### config.mk
export PLATFORM = asap7
export DESIGN_NAME = pcc_stream_acc
export DESIGN_NICKNAME = d
export VERILOG_FILES = /design/src/rtl/pcc_stream_acc.sv
export SDC_FILE = /design/constraint.sdc
export NUM_CORES = 1
export LEC_CHECK = 0
export ABC_AREA = 0
export BUFFER_PORTS_ARGS = -buffer_cell BUFx2_ASAP7_75t_R
export CAP_MARGIN = 20
export CORE_UTILIZATION = 51
export CORNER = TC
export CTS_CLUSTER_DIAMETER = 20
export DETAILED_ROUTE_END_ITERATION = 8
export PLACE_DENSITY = 0.87
export SYNTH_ARGS = -nofsm -noshare
export SYNTH_HDL_FRONTEND = slang
export SYNTH_SLANG_ARGS = --single-unit
export TNS_END_PERCENT = 1
### constraint.sdc
# times in ps, capacitances in fF
create_clock -name clk -period 460 [get_ports clk]
set_clock_uncertainty 15 [all_clocks]
set_input_delay 69 -clock clk [delete_from_list [all_inputs] [get_ports clk]]
set_output_delay 69 -clock clk [all_outputs]
set_load 2 [all_outputs]
### src/rtl/pcc_stream_acc.sv
// Streaming positive/negative popcount comparator: accumulates BEATS beats of
// saturating popcounts, then presents one registered decision over valid/ready.
module pcc_sat_acc #(
  parameter int IN_W  = 4,
  parameter int ACC_W = 4
) (
  input  logic             clk,
  input  logic             rst,
  input  logic             i_clr,
  input  logic             i_en,
  input  logic [IN_W-1:0]  i_vec,
  output logic [ACC_W-1:0] o_acc_nxt,
  output logic             o_sat_nxt
);
  localparam int CW = $clog2(IN_W + 1);
  localparam int SW = ((CW > ACC_W) ? CW : ACC_W) + 1;
  localparam logic [SW-1:0] MAX = SW'((1 << ACC_W) - 1);

  logic [ACC_W-1:0] r_acc;
  logic             r_sat;
  logic [CW-1:0]    w_pop;
  logic [SW-1:0]    w_sum;
  logic             w_clamp;

  always_comb begin
    w_pop = '0;
    for (int i = 0; i < IN_W; i++) w_pop = w_pop + CW'(i_vec[i]);
  end

  assign w_sum     = SW'(r_acc) + SW'(w_pop);
  assign w_clamp   = w_sum > MAX;
  assign o_acc_nxt = w_clamp ? MAX[ACC_W-1:0] : w_sum[ACC_W-1:0];
  assign o_sat_nxt = r_sat | w_clamp;

  always_ff @(posedge clk) begin
    if (rst || i_clr) begin
      r_acc <= '0;
      r_sat <= 1'b0;
    end else if (i_en) begin
      r_acc <= o_acc_nxt;
      r_sat <= o_sat_nxt;
    end
  end
endmodule

module pcc_stream_acc #(
  parameter int POS_W = 2,
  parameter int NEG_W = 4,
  parameter int BEATS = 4,
  parameter int ACC_W = 4,
  parameter int BIAS  = 0
) (
  input  logic             clk,
  input  logic             rst,
  input  logic             in_valid,
  output logic             in_ready,
  input  logic [POS_W-1:0] in_pos,
  input  logic [NEG_W-1:0] in_neg,
  output logic             out_valid,
  input  logic             out_ready,
  output logic             outval,
  output logic [ACC_W-1:0] out_pos_cnt,
  output logic [ACC_W-1:0] out_neg_cnt,
  output logic             out_sat
);
  localparam int CNT_W = (BEATS > 1) ? $clog2(BEATS) : 1;

  typedef enum logic {S_ACC, S_OUT} state_t;
  state_t r_state, w_state_nxt;

  logic [CNT_W-1:0] r_cnt;
  logic             w_fire, w_last, w_done, w_cmp;
  logic [ACC_W-1:0] w_pos_nxt, w_neg_nxt;
  logic             w_pos_sat, w_neg_sat;

  assign w_fire = in_valid & in_ready;
  assign w_last = (r_cnt == CNT_W'(BEATS - 1));
  assign w_done = (r_state == S_OUT) & out_ready;

  pcc_sat_acc #(.IN_W(POS_W), .ACC_W(ACC_W)) u_pos (
    .clk(clk), .rst(rst), .i_clr(w_done), .i_en(w_fire), .i_vec(in_pos),
    .o_acc_nxt(w_pos_nxt), .o_sat_nxt(w_pos_sat)
  );
  pcc_sat_acc #(.IN_W(NEG_W), .ACC_W(ACC_W)) u_neg (
    .clk(clk), .rst(rst), .i_clr(w_done), .i_en(w_fire), .i_vec(in_neg),
    .o_acc_nxt(w_neg_nxt), .o_sat_nxt(w_neg_sat)
  );

  // Decision is taken on the post-update accumulators of the final beat; ties win.
  assign w_cmp = ({1'b0, w_pos_nxt} + (ACC_W + 1)'(BIAS)) >= {1'b0, w_neg_nxt};

  always_ff @(posedge clk) begin
    if (rst) r_state <= S_ACC;
    else     r_state <= w_state_nxt;
  end

  always_comb begin
    w_state_nxt = r_state;
    in_ready    = 1'b0;
    out_valid   = 1'b0;
    case (r_state)
      S_ACC: begin
        in_ready = ~rst;
        if (w_fire && w_last) w_state_nxt = S_OUT;
      end
      S_OUT: begin
        out_valid = 1'b1;
        if (out_ready) w_state_nxt = S_ACC;
      end
      default: w_state_nxt = S_ACC;
    endcase
  end

  always_ff @(posedge clk) begin
    if (rst || w_done)                r_cnt <= '0;
    else if (w_fire && w_last)        r_cnt <= '0;
    else if (w_fire)                  r_cnt <= r_cnt + 1'b1;
  end

  always_ff @(posedge clk) begin
    if (rst) begin
      outval      <= 1'b0;
      out_pos_cnt <= '0;
      out_neg_cnt <= '0;
      out_sat     <= 1'b0;
    end else if (w_fire && w_last) begin
      outval      <= w_cmp;
      out_pos_cnt <= w_pos_nxt;
      out_neg_cnt <= w_neg_nxt;
      out_sat     <= w_pos_sat | w_neg_sat;
    end
  end
endmodule

## Yosys cells after proc, flatten, opt, wreduce, memory -nomap -nowiden

Index checks and enable logic that the tools add are counted.
W data, S select, Z words.

| cells by class | value |
|---|---|
| bitwise operators | 7 |
| reduce and logical (&&, ||, !) cells | 3 |
| mux-type cells | 7 |
| add/subtract/negate cells | 7 |
| order comparisons | 3 |
| equal/unequal tests | 1 |

Operator list:

| kind | count |
|---|---|
| $gt A5 B4 Y1 const B | 2 |
| $mux W4 | 2 |
| $add A3 B1 Y3 | 2 |
| $add A4 B2 Y5 | 1 |
| $add A4 B3 Y5 | 1 |
| $add A1 B1 Y2 | 2 |
| $ge A4 B4 Y1 | 1 |
| $mux W1 | 4 |
| $or A1 B1 Y1 | 3 |
| $add A2 B1 Y2 const B | 1 |
| $and A1 B1 Y1 | 2 |
| $eq A2 B2 Y1 const B | 1 |
| $not A1 Y1 | 2 |
| $pmux W1 S2 | 1 |
| $reduce_or A2 Y1 | 1 |
| $logic_and A1 B1 Y1 | 1 |
| $logic_or A1 B1 Y1 | 1 |

| word-level totals | value |
|---|---|
| output and inout port bits | 12 |
| flip-flop bits (word level) | 23 |
| input bits | 10 |
| word-level logic and storage cells | 38 |

## Longest topological paths before layout

Gate-level depths: netlist (run 1).

| logic depth | value |
|---|---|
| depth after elaboration | 7 |
| mapped depth | 10 |
| depth with buffers taken out | 10 |

## Cells and area by module

A second synthesis (run 1) with hierarchy kept.

| second synthesis, totals | value |
|---|---|
| cell total of the unflattened synthesis | 153 |
| area, all modules | 19.348 um^2 |

By module, submodules not included:

| module | sequential area each (um^2) | cells an instance | times used | area each (um^2) |
|---|---|---|---|---|
| pcc_stream_acc | 3.791 | 76 | 1 | 9.579 |
| pcc_sat_acc (u_neg) | 1.458 | 40 | 1 | 5.205 |
| pcc_sat_acc (u_pos) | 1.458 | 37 | 1 | 4.564 |

## Worst setup path before layout (run 1)

OpenSTA, ideal clock, no wires.

| path | value |
|---|---|
| kind | input port to flip-flop |
| start point | in in_neg[1] |
| end point | reg outval |
| data required time | 424.4 ps |
| slack | -46.8 ps |
| setup time | 20.6 ps |
| arrival time | 471.1 ps |
| buffers on the path | 0 |
| stages on the path | 10 |
| cell sequence | INVx1 > FAx1 > AND4x2 > AO21x1 > FAx1 > MAJx2 > AO32x1 > AO222x2 > OA211x2 > NOR3x2 |

| on the way | value |
|---|---|
| word-level cells in the longest chain between the ends | 7 |

Ends and longest elaborated chain:

| element | line | text |
|---|---|---|
| start, declared | 58 | `input logic [NEG_W-1:0] in_neg,` |
| $add A1 B1 Y2 * | 27 | `for (int i = 0; i < IN_W; i++) w_pop = w_pop + CW'(i_vec[i]);` |
| $add A3 B1 Y3 * (2 in a row) | 27 |  |
| $add A4 B3 Y5 * | 30 | `assign w_sum = SW'(r_acc) + SW'(w_pop);` |
| $gt A5 B4 Y1 | 31 | `assign w_clamp = w_sum > MAX;` |
| $mux W4 * | 32 | `assign o_acc_nxt = w_clamp ? MAX[ACC_W-1:0] : w_sum[ACC_W-1:0];` |
| $ge A4 B4 Y1 * | 90 | `assign w_cmp = ({1'b0, w_pos_nxt} + (ACC_W + 1)'(BIAS)) >= {1'b0, w_neg_nxt};` |
| end signal, assigned | 127 | `outval <= w_cmp;` |
| end, declared | 61 | `output logic outval,` |

Mark *: on every way between the ends. The rest lies on a longest branch, timed or not.
A chain may end at the register's enable or synchronous reset.

## Worst setup path after layout (run 1)

Same ends and word-level chain as after synthesis.

==> impl_metrics.tcl, run 1 <==
set metrics [dict create \
    drive_above_1_share 0.426 \
    cts_tree "done" \
    synth_area_um2 19.4 \
    gr-usage-all-layers 0.0628 \
    rr_endpoint "outval" \
    cp_top_family "compound AO/OA/AOI/OAI gates" \
    hold_path_class "in -> reg" \
    finalCritPeriodShare 0.885 \
    power.density_mw_per_mm2 5620 \
    syn_area_per_cell_um2 0.128 \
    clock.fmax_mhz 2460 \
    ios 22 \
    hp-start "rst" \
    synth-simple-area-share 0.257 \
    synth_compound_gate_area_share 0.236 \
    io_buffers 21 \
    initial_core_util 0.536 \
    wirelength_um 318 \
    slowest_stage "OA211x2" \
    setup_viol 0 \
    yosysSeqAreaShare 0.345 \
    crit_chain "BUFx2, INVx8, FAx1, BUFx3, AND4x2, AO21x1, FAx1, MAJx2, AO32x1, AO222x2, OA211x2, NOR3x2" \
    finalWeightedCongestion 0.467 \
    synth_cell_types 38 \
    nets 190 \
    num-fill-cells 179 \
    cp_num_buf_inv 3 \
    antenna_left 0 \
    cts_hold_buf 0 \
    finalMaxSlewViolations 0 \
    die_w_um 8.17 \
    viasPerCell 6.27 \
    cp_max_fo 4 \
    synthFlopType "DFFHQNx1" \
    fin_util 0.626 \
    grt_pass1_vias 1333 \
    power_mw 0.127 \
    coreArea_um2 36.2 \
    hold_end "out_pos_cnt[2]" \
    start_kind "primary input" \
    hold-worst-slack_ps 20.2 \
    end_kind "flop" \
    insertion_delay_ps 49 \
    crit_arrival_ps 428 \
    vdd_ir_drop_max_uv 1690 \
    fp.dieH_um 8.17 \
    synthToLayoutAreaGrowth_pct 16.7 \
    synth_comb_area_leader "simple AND/OR/NAND/NOR gates" \
    dp_cells 216 \
    overflow 0 \
    slowest_delay_ps 44 \
    wl_per_cell_um 1.45 \
    async_flop_share 0 \
    layout_min_cycle_time_ps 407 \
    synthCells 152 \
    drtIter0Drc 20 \
    htree_num_levels 1 \
    cts_buffers 3 \
    slew_headroom 0.714 \
    leakagePower_nw 20.0 \
    cp.required_ps 481 \
    cts_setup_buffers 0 \
    ys_ff_latch 23 \
    synthXorXnorAreaFrac 0.0338 \
    via_count 1380 \
    stdcell_count 220 \
    drc 0 \
    clock_path_buffers 2 \
    wl_m3_um 160 \
    crit_top_cell "FAx1" \
    rsz0062_at_grt "no" \
    dp_hpwl_um 260 \
    yosys_warnings 1 \
    wl_m2_um 115 \
    grt_max_degree 17 \
    n_antenna_cell 0 \
    rrSetupSlack_ps 121 \
    die_area_um2 66.8 \
    post_cts_resize_count 0 \
    ctsRootBufferMaster "BUFx2" \
    worst_pin_slew_ps 91.4 \
    rr_startpoint "u_pos.r_acc[0]" \
    drt-pass1-iter-count 2 \
    synth_adder_area_share 0.0383 \
    crit_type "in -> reg" \
    path_clk_slew_ps 40 \
    maxCapViolCount 0 \
    syn_nets 165 \
    reg2reg_depth 7 \
    numClockSinks 23 \
    wl_m4_um 30 \
    cp-startpoint "in_neg[1]" \
    outcome "completed" \
    hold_violations 0 \
    grt_pass1_wl_um 555 \
    min_path_cells 2 \
    rows 22 \
]
-- power by group --
group	switching, mW	internal [mW]	total (mW)	leakage [nW]
clock network	0.0181	0.0159	0.0339	0.512
logic	0.0152	0.0151	0.0303	14.4
registers	0.00241	0.0609	0.0633	5.08
total	0.0356	0.0918	0.127	20.0
-- per-stage QoR --
step / TNS, ps / instance area, um2 / setup slack, ps
2_1_floorplan: -35.1 / 19.7 / -35.1
3_3_place_gp: 0 / 22.2 / 7.48
3_5_place_dp: 0 / 22.2 / 0.0468
4_1_cts: 0 / 22.7 / 55.7
5_1_grt: 0 / 22.7 / 41.2
6_report: 0 / 22.7 / 53.1
-- cell usage in the layout (no fill, tap or decap), types with 2 or more instances in the layout --
cell type   n
OR3x1      10
NOR2x1      6
BUFx3       4
OA21x2      6
BUFx2      24
OAI21x1     2
AND2x2      7
AOI211x1    2
DFFHQNx1   23
INVx2       2
NAND2x1    16
AND3x1      5
OR2x2       2
INVx1      20
XOR2x2      2
INVx5       2
AO21x1      6
FAx1        3
OA211x2    12
AOI21x1     3
-- registers in the layout, summed over array words and instances (netlist names) --
signal       cells
r_cnt            2
out_neg_cnt      4
outval           1
r_state          1
u_neg.r_acc      4
out_sat          1
u_neg.r_sat      1
u_pos.r_sat      1
u_pos.r_acc      4
out_pos_cnt      4
-- metal layers --
layer	part of all wire	GRT usage
M2	0.36	0.133
M3	0.50	0.131
M4	0.094	0.0180
M5	0.038	0.0227
M6	0	0
M7	0	0
-- logic make-up (layout without fill, tap and decap cells) --
group                    Yosys count  count (layout)
AO/OA/AOI/OAI                     38              38
buffers and inverters             31              55
XOR/XNOR                           4               4
flip-flops                        23              23
adder cells (fa/ha/maj)            4               4
AND/OR/NAND/NOR                   52              52
-- synth_stat cells, types with 2 or more instances --
cell | count | share of area
OA211x2 | 12 | 0.072
AO21x1 | 6 | 0.027
FAx1 | 3 | 0.032
AOI21x1 | 3 | 0.018
OR3x1 | 10 | 0.045
OR2x2 | 2 | 0.0090
XOR2x2 | 2 | 0.017
OAI21x1 | 2 | 0.012
INVx2 | 2 | 0.0060
NAND2x1 | 16 | 0.072
BUFx6f | 2 | 0.015
AOI211x1 | 2 | 0.018
AND3x1 | 5 | 0.023
DFFHQNx1 | 23 | 0.35
NOR2x1 | 6 | 0.027
AND2x2 | 7 | 0.032
OA21x2 | 6 | 0.032
INVx1 | 23 | 0.052
-- area by class of cell --
type	instances	area (um2)	area share
repair buffers	25	1.88	0.0830
multi-input cells	98	11.0	0.484
flip-flops and latches	23	6.71	0.296
clock buffers	4	0.423	0.0186
inverters	26	1.41	0.0624
well taps	44	1.28	0.0566
-- worst max-delay path by stage --
stage | endpoint | slack (ps) | depth (start not counted)
final | outval | 53 | 12
after global routing | outval | 41 | 12
after CTS | outval | 56 | 12
after detailed placement | outval | 0.05 | 12
after global placement | outval | 7 | 12
after floorplan | outval | -35 | 10
Note: power is estimated with default switching activity, not from simulation.
==> inputs of run 2 (changes only) <==
--- a/config.mk
+++ b/config.mk
@@ -13,6 +13,7 @@
 export CTS_CLUSTER_DIAMETER = 20
 export DETAILED_ROUTE_END_ITERATION = 8
 export PLACE_DENSITY = 0.87
+export REMOVE_ABC_BUFFERS = 1
 export SYNTH_ARGS = -nofsm -noshare
 export SYNTH_HDL_FRONTEND = slang
 export SYNTH_SLANG_ARGS = --single-unit
==> impl_metrics.tcl, run 2 (synthesis results as in run 1) <==
set metrics [dict create \
    setup_viol 0 \
    finalCritPeriodShare 0.896 \
    insertion_delay_ps 49 \
    drive_above_1_share 0.416 \
    antenna_left 0 \
    combPwrFrac 0.254 \
    leakagePower_nw 19.7 \
    mostFrequentLayoutCells "BUFx2, INVx1, DFFHQNx1" \
    vdd_ir_drop_max_uv 1540 \
    drc 0 \
    end_kind "flop" \
    drt-pass1-iter-count 2 \
    cp.required_ps 482 \
    cts_tree "done" \
    n_antenna_cell 0 \
    worst_pin_slew_ps 91.0 \
    die_w_um 8.17 \
    clock_path_buffers 2 \
    grt_max_degree 19 \
    layout_min_cycle_time_ps 412 \
    crit_arrival_ps 435 \
    cts_setup_buffers 0 \
    gr-usage-all-layers 0.0656 \
    finalMaxSlewViolations 0 \
    clock.fmax_mhz 2430 \
    wl_m4_um 26 \
    p_sw_mw 0.0354 \
    top_layer_used "M5" \
    ctsRootBufferMaster "BUFx2" \
    seq_power_share 0.524 \
    internal_power_mw 0.0854 \
    overflow 0 \
    via_count 1373 \
    clkPwrFrac 0.222 \
    hold_violations 0 \
    fin_ws_ps 47.6 \
    initial_core_util 0.536 \
    ios 22 \
    crit_type "in -> reg" \
    hold_path_class "in -> reg" \
    grt_pass1_wl_um 569 \
    viasPerCell 6.18 \
    fp.dieH_um 8.17 \
    power_mw 0.121 \
    wirelength_um 336 \
    grt_pass1_vias 1377 \
    cp_max_fo 4 \
    path_clk_slew_ps 38 \
    outcome "completed" \
    finalWeightedCongestion 0.472 \
    synthToLayoutAreaGrowth_pct 15.8 \
    coreArea_um2 36.2 \
    reg2reg_depth 7 \
    slew_headroom 0.716 \
    post_cts_resize_count 0 \
    cts_hold_buf 0 \
    min_path_cells 2 \
    wl_m3_um 177 \
    rsz0062_at_grt "no" \
    die_area_um2 66.8 \
    place_ws_ps -9.23 \
    numClockSinks 23 \
    final_common_cell "BUFx2" \
    rows 22 \
    nets 192 \
    cts_buffers 3 \
    wl_per_cell_um 1.51 \
    dp_hpwl_um 276 \
    htree_num_levels 1 \
    power.density_mw_per_mm2 5370 \
    drtIter0Drc 65 \
    io_buffers 21 \
    wl_m2_um 112 \
    start_kind "primary input" \
    maxCapViolCount 0 \
    switching_share 0.293 \
]
## run 2: cell count changes in the layout (fill, tap and decap cells not counted), sizes merged
cell / previous run / this run
BUF: 29 / 31
## run 2: through the flow
step | area (um2) | util | TNS [ps] | hold WS [ps] | cells
after floorplan | 18.9 | - | -52.3 | 40.8 | 147
after global placement | 22.2 | 0.613 | -2.40 | 43.7 | 218
after detailed placement | 22.2 | 0.613 | -9.23 | 44.6 | 218
after CTS | 22.5 | 0.621 | 0 | 20.3 | 222
after global routing | 22.5 | 0.621 | 0 | 18.2 | 222
final | 22.5 | 0.621 | 0 | 21.0 | 222
## run 2: path summary, 6_finish.rpt
kind,startpoint,endpoint,slack [ps]
setup / recovery,in_neg[1],outval,48
hold / removal,rst,out_pos_cnt[2],21
setup reg to reg,u_pos.r_acc[0],outval,126
hold reg to reg,out_pos_cnt[2],out_pos_cnt[2],43
## run 2: per-layer routing
layer / up-vias / track usage
M7: - / 0
M6: 0 / 0
M5: 0 / 0.0312
M4: 17 / 0.0186
M3: 65 / 0.148
M2: 735 / 0.120
M1: 556 / -
## run 2: worst max-delay path, cell delays in order
cell and delay (ps):
BUFx2 17, INVx1 14, FAx1 39, BUFx3 29, AND4x2 38, AO21x1 23, FAx1 34, MAJx2 44
AO32x1 31, AO222x2 41, OA211x2 41, NOR3x2 12
## run 2: cell type report
cell class	count	area (um2)
clock buffer	4	0.292
sequential	23	6.71
timing repair buffer	27	2.06
multi-input combinational	98	11.0
fill	186	13.7
tap	44	1.28
inverter	26	1.20
## run 2: power by group through the flow
stage	clock network, mW	registers (mW)	logic (mW)
finish	0.0269	0.0633	0.0307
global route	0.0286	0.0634	0.0321
CTS	0.0271	0.0633	0.0305
detailed placement	0	0.0660	0.0304
global placement	0	0.0659	0.0297
floorplan	0	0.0658	0.0236
==> inputs of run 3 (changes only) <==
--- a/config.mk
+++ b/config.mk
@@ -8,13 +8,15 @@
 export ABC_AREA = 0
 export BUFFER_PORTS_ARGS = -buffer_cell BUFx2_ASAP7_75t_R
 export CAP_MARGIN = 20
-export CORE_UTILIZATION = 51
+export CORE_UTILIZATION = 38
 export CORNER = TC
 export CTS_CLUSTER_DIAMETER = 20
 export DETAILED_ROUTE_END_ITERATION = 8
-export PLACE_DENSITY = 0.87
+export PLACE_DENSITY = 0.71
 export REMOVE_ABC_BUFFERS = 1
 export SYNTH_ARGS = -nofsm -noshare
 export SYNTH_HDL_FRONTEND = slang
+export SYNTH_HIERARCHICAL = 1
+export SYNTH_MINIMUM_KEEP_SIZE = 0
 export SYNTH_SLANG_ARGS = --single-unit
 export TNS_END_PERCENT = 1
==> impl_metrics.tcl, run 3 <==
set metrics [dict create \
    leakagePower_nw 18.1 \
    vdd_ir_drop_max_uv 1150 \
    crit_type "in -> reg" \
    synth_area_um2 19.3 \
    mostFrequentLayoutCells "INVx1, BUFx2, DFFHQNx1" \
    synthFlopType "DFFHQNx1" \
    die_area_um2 83.4 \
    insertion_delay_ps 48 \
    cp_max_fo 3 \
    grt_pass1_vias 1230 \
    ios 22 \
    final_area_um2 21.9 \
    io_buffers 21 \
    dp_hpwl_um 227 \
    slowest_stage "FAx1" \
    final_common_cell "INVx1" \
    cp_num_buf_inv 2 \
    timing.setup.tns_ps 0 \
    crit_top_cell "FAx1" \
    yosys_warnings 34 \
    hold_path_class "in -> reg" \
    async_flop_share 0 \
    clock.fmax_mhz 2610 \
    stdcell_count 225 \
    setup_viol 0 \
    hold-worst-slack_ps 27.3 \
    synthCells 153 \
    clock_path_buffers 2 \
    cts_buffers 3 \
    outcome "completed" \
    yosysSeqAreaShare 0.347 \
    numClockSinks 23 \
    rrSetupSlack_ps 115 \
    finalCritPeriodShare 0.834 \
    synth_area_leaders "DFFHQNx1, NAND2x1, INVx1, OA211x2, AOI221x1" \
    nets 188 \
    power.density_mw_per_mm2 5290 \
    end_kind "flop" \
    layout_min_cycle_time_ps 383 \
    finalMaxSlewViolations 0 \
    viasPerCell 5.64 \
    n_antenna_cell 0 \
    cts_setup_buffers 0 \
    synth.most_common_cell "INVx1" \
    wirelength_um 291 \
    placed_cell_area_um2 21.6 \
    synth_cell_types 31 \
    crit_arrival_ps 402 \
    cts_tree "done" \
    netlist.top_cell.by_area "DFFHQNx1" \
    cp_top_family "adder cells" \
    gr-usage-all-layers 0.0457 \
    grt_max_degree 22 \
    synth_common_cells "INVx1, DFFHQNx1, NAND2x1, OA211x2" \
    rows 26 \
    worst_pin_slew_ps 91.1 \
    coreArea_um2 49.7 \
    synth_top_area_frac 0.347 \
    htree_num_levels 1 \
    drive_above_1_share 0.353 \
    place_ws_ps 23.0 \
    finalWeightedCongestion 0.503 \
    rsz0062_at_grt "no" \
    synthToLayoutAreaGrowth_pct 13.3 \
    post_cts_resize_count 0 \
    drtIter0Drc 63 \
    drc 0 \
    wl_per_cell_um 1.29 \
    initial_core_util 0.390 \
    power_mw 0.116 \
    slowest_delay_ps 57 \
    die_w_um 9.14 \
    grt_pass1_wl_um 514 \
    fp.dieH_um 9.14 \
    via_count 1268 \
    hold_violations 0 \
    cts_hold_buf 0 \
    maxCapViolCount 0 \
    start_kind "primary input" \
    overflow 0 \
    slew_headroom 0.715 \
    path_clk_slew_ps 38 \
    ctsRootBufferMaster "BUFx2" \
    antenna_left 0 \
    cp.required_ps 478 \
    dp_cells 221 \
    syn_area_per_cell_um2 0.126 \
    fin_util 0.441 \
    fin_ws_ps 76.5 \
    crit_chain "BUFx2, INVx1, FAx1, FAx1, FAx1, AND3x1, AOI21x1, XOR2x2, AO21x1, OR3x1, AOI221x1" \
    ys_ff_latch 23 \
    drt-pass1-iter-count 2 \
]
-- run 3: cell type report --
type                    count  area, um2
fillers                   280       27.7
flip-flops and latches     23       6.71
clock buffers               4      0.292
multi-input cells          91       10.3
repair buffers             22       1.62
inverters                  33       1.47
well taps                  52       1.52
-- run 3: final timing paths --
check / cells past startpoint / end / startpoint
worst max-delay path: 11 / outval / in_neg[1]
worst max register to register: 9 / outval / u_neg/r_acc[0]
worst min register to register: 1 / u_neg/r_sat / u_neg/r_sat
worst min-delay path: 2 / r_state / rst
-- run 3: kinds of logic (layout without fill, tap and decap cells) --
kind of cell | after synthesis | after routing | synth area share
AOI/OAI and AO/OA | 37 | 37 | 0.240
xor gates and xnor gates | 3 | 3 | 0.0249
adders and majority gates | 4 | 4 | 0.0422
buffers and inverters | 39 | 59 | 0.121
DFF | 23 | 23 | 0.347
and+or+nand+nor | 47 | 47 | 0.226
-- run 3: worst reg2reg max path, stage by stage, from the launching register on --
cell and delay, ps:
DFFHQNx1 63, INVx1 17, FAx1 43, FAx1 46
AND3x1 31, AOI21x1 21, XOR2x2 32, AO21x1 22
OR3x1 30, AOI221x1 15
-- run 3: where the power goes --
group	switching [mW]	internal (mW)	total [mW]
logic	0.0142	0.0121	0.0263
clock network	0.0176	0.00891	0.0265
registers	0.00219	0.0609	0.0631
total	0.0340	0.0819	0.116
-- run 3: routing by layer --
| metal | GRT usage | wire, um | up-vias |
|---|---|---|---|
| M7 | 0 | 0 | - |
| M6 | 0 | 0 | 0 |
| M5 | 0.0240 | 13 | 0 |
| M4 | 0.00575 | 9 | 14 |
| M3 | 0.0872 | 136 | 46 |
| M2 | 0.105 | 130 | 675 |
| M1 | - | - | 533 |
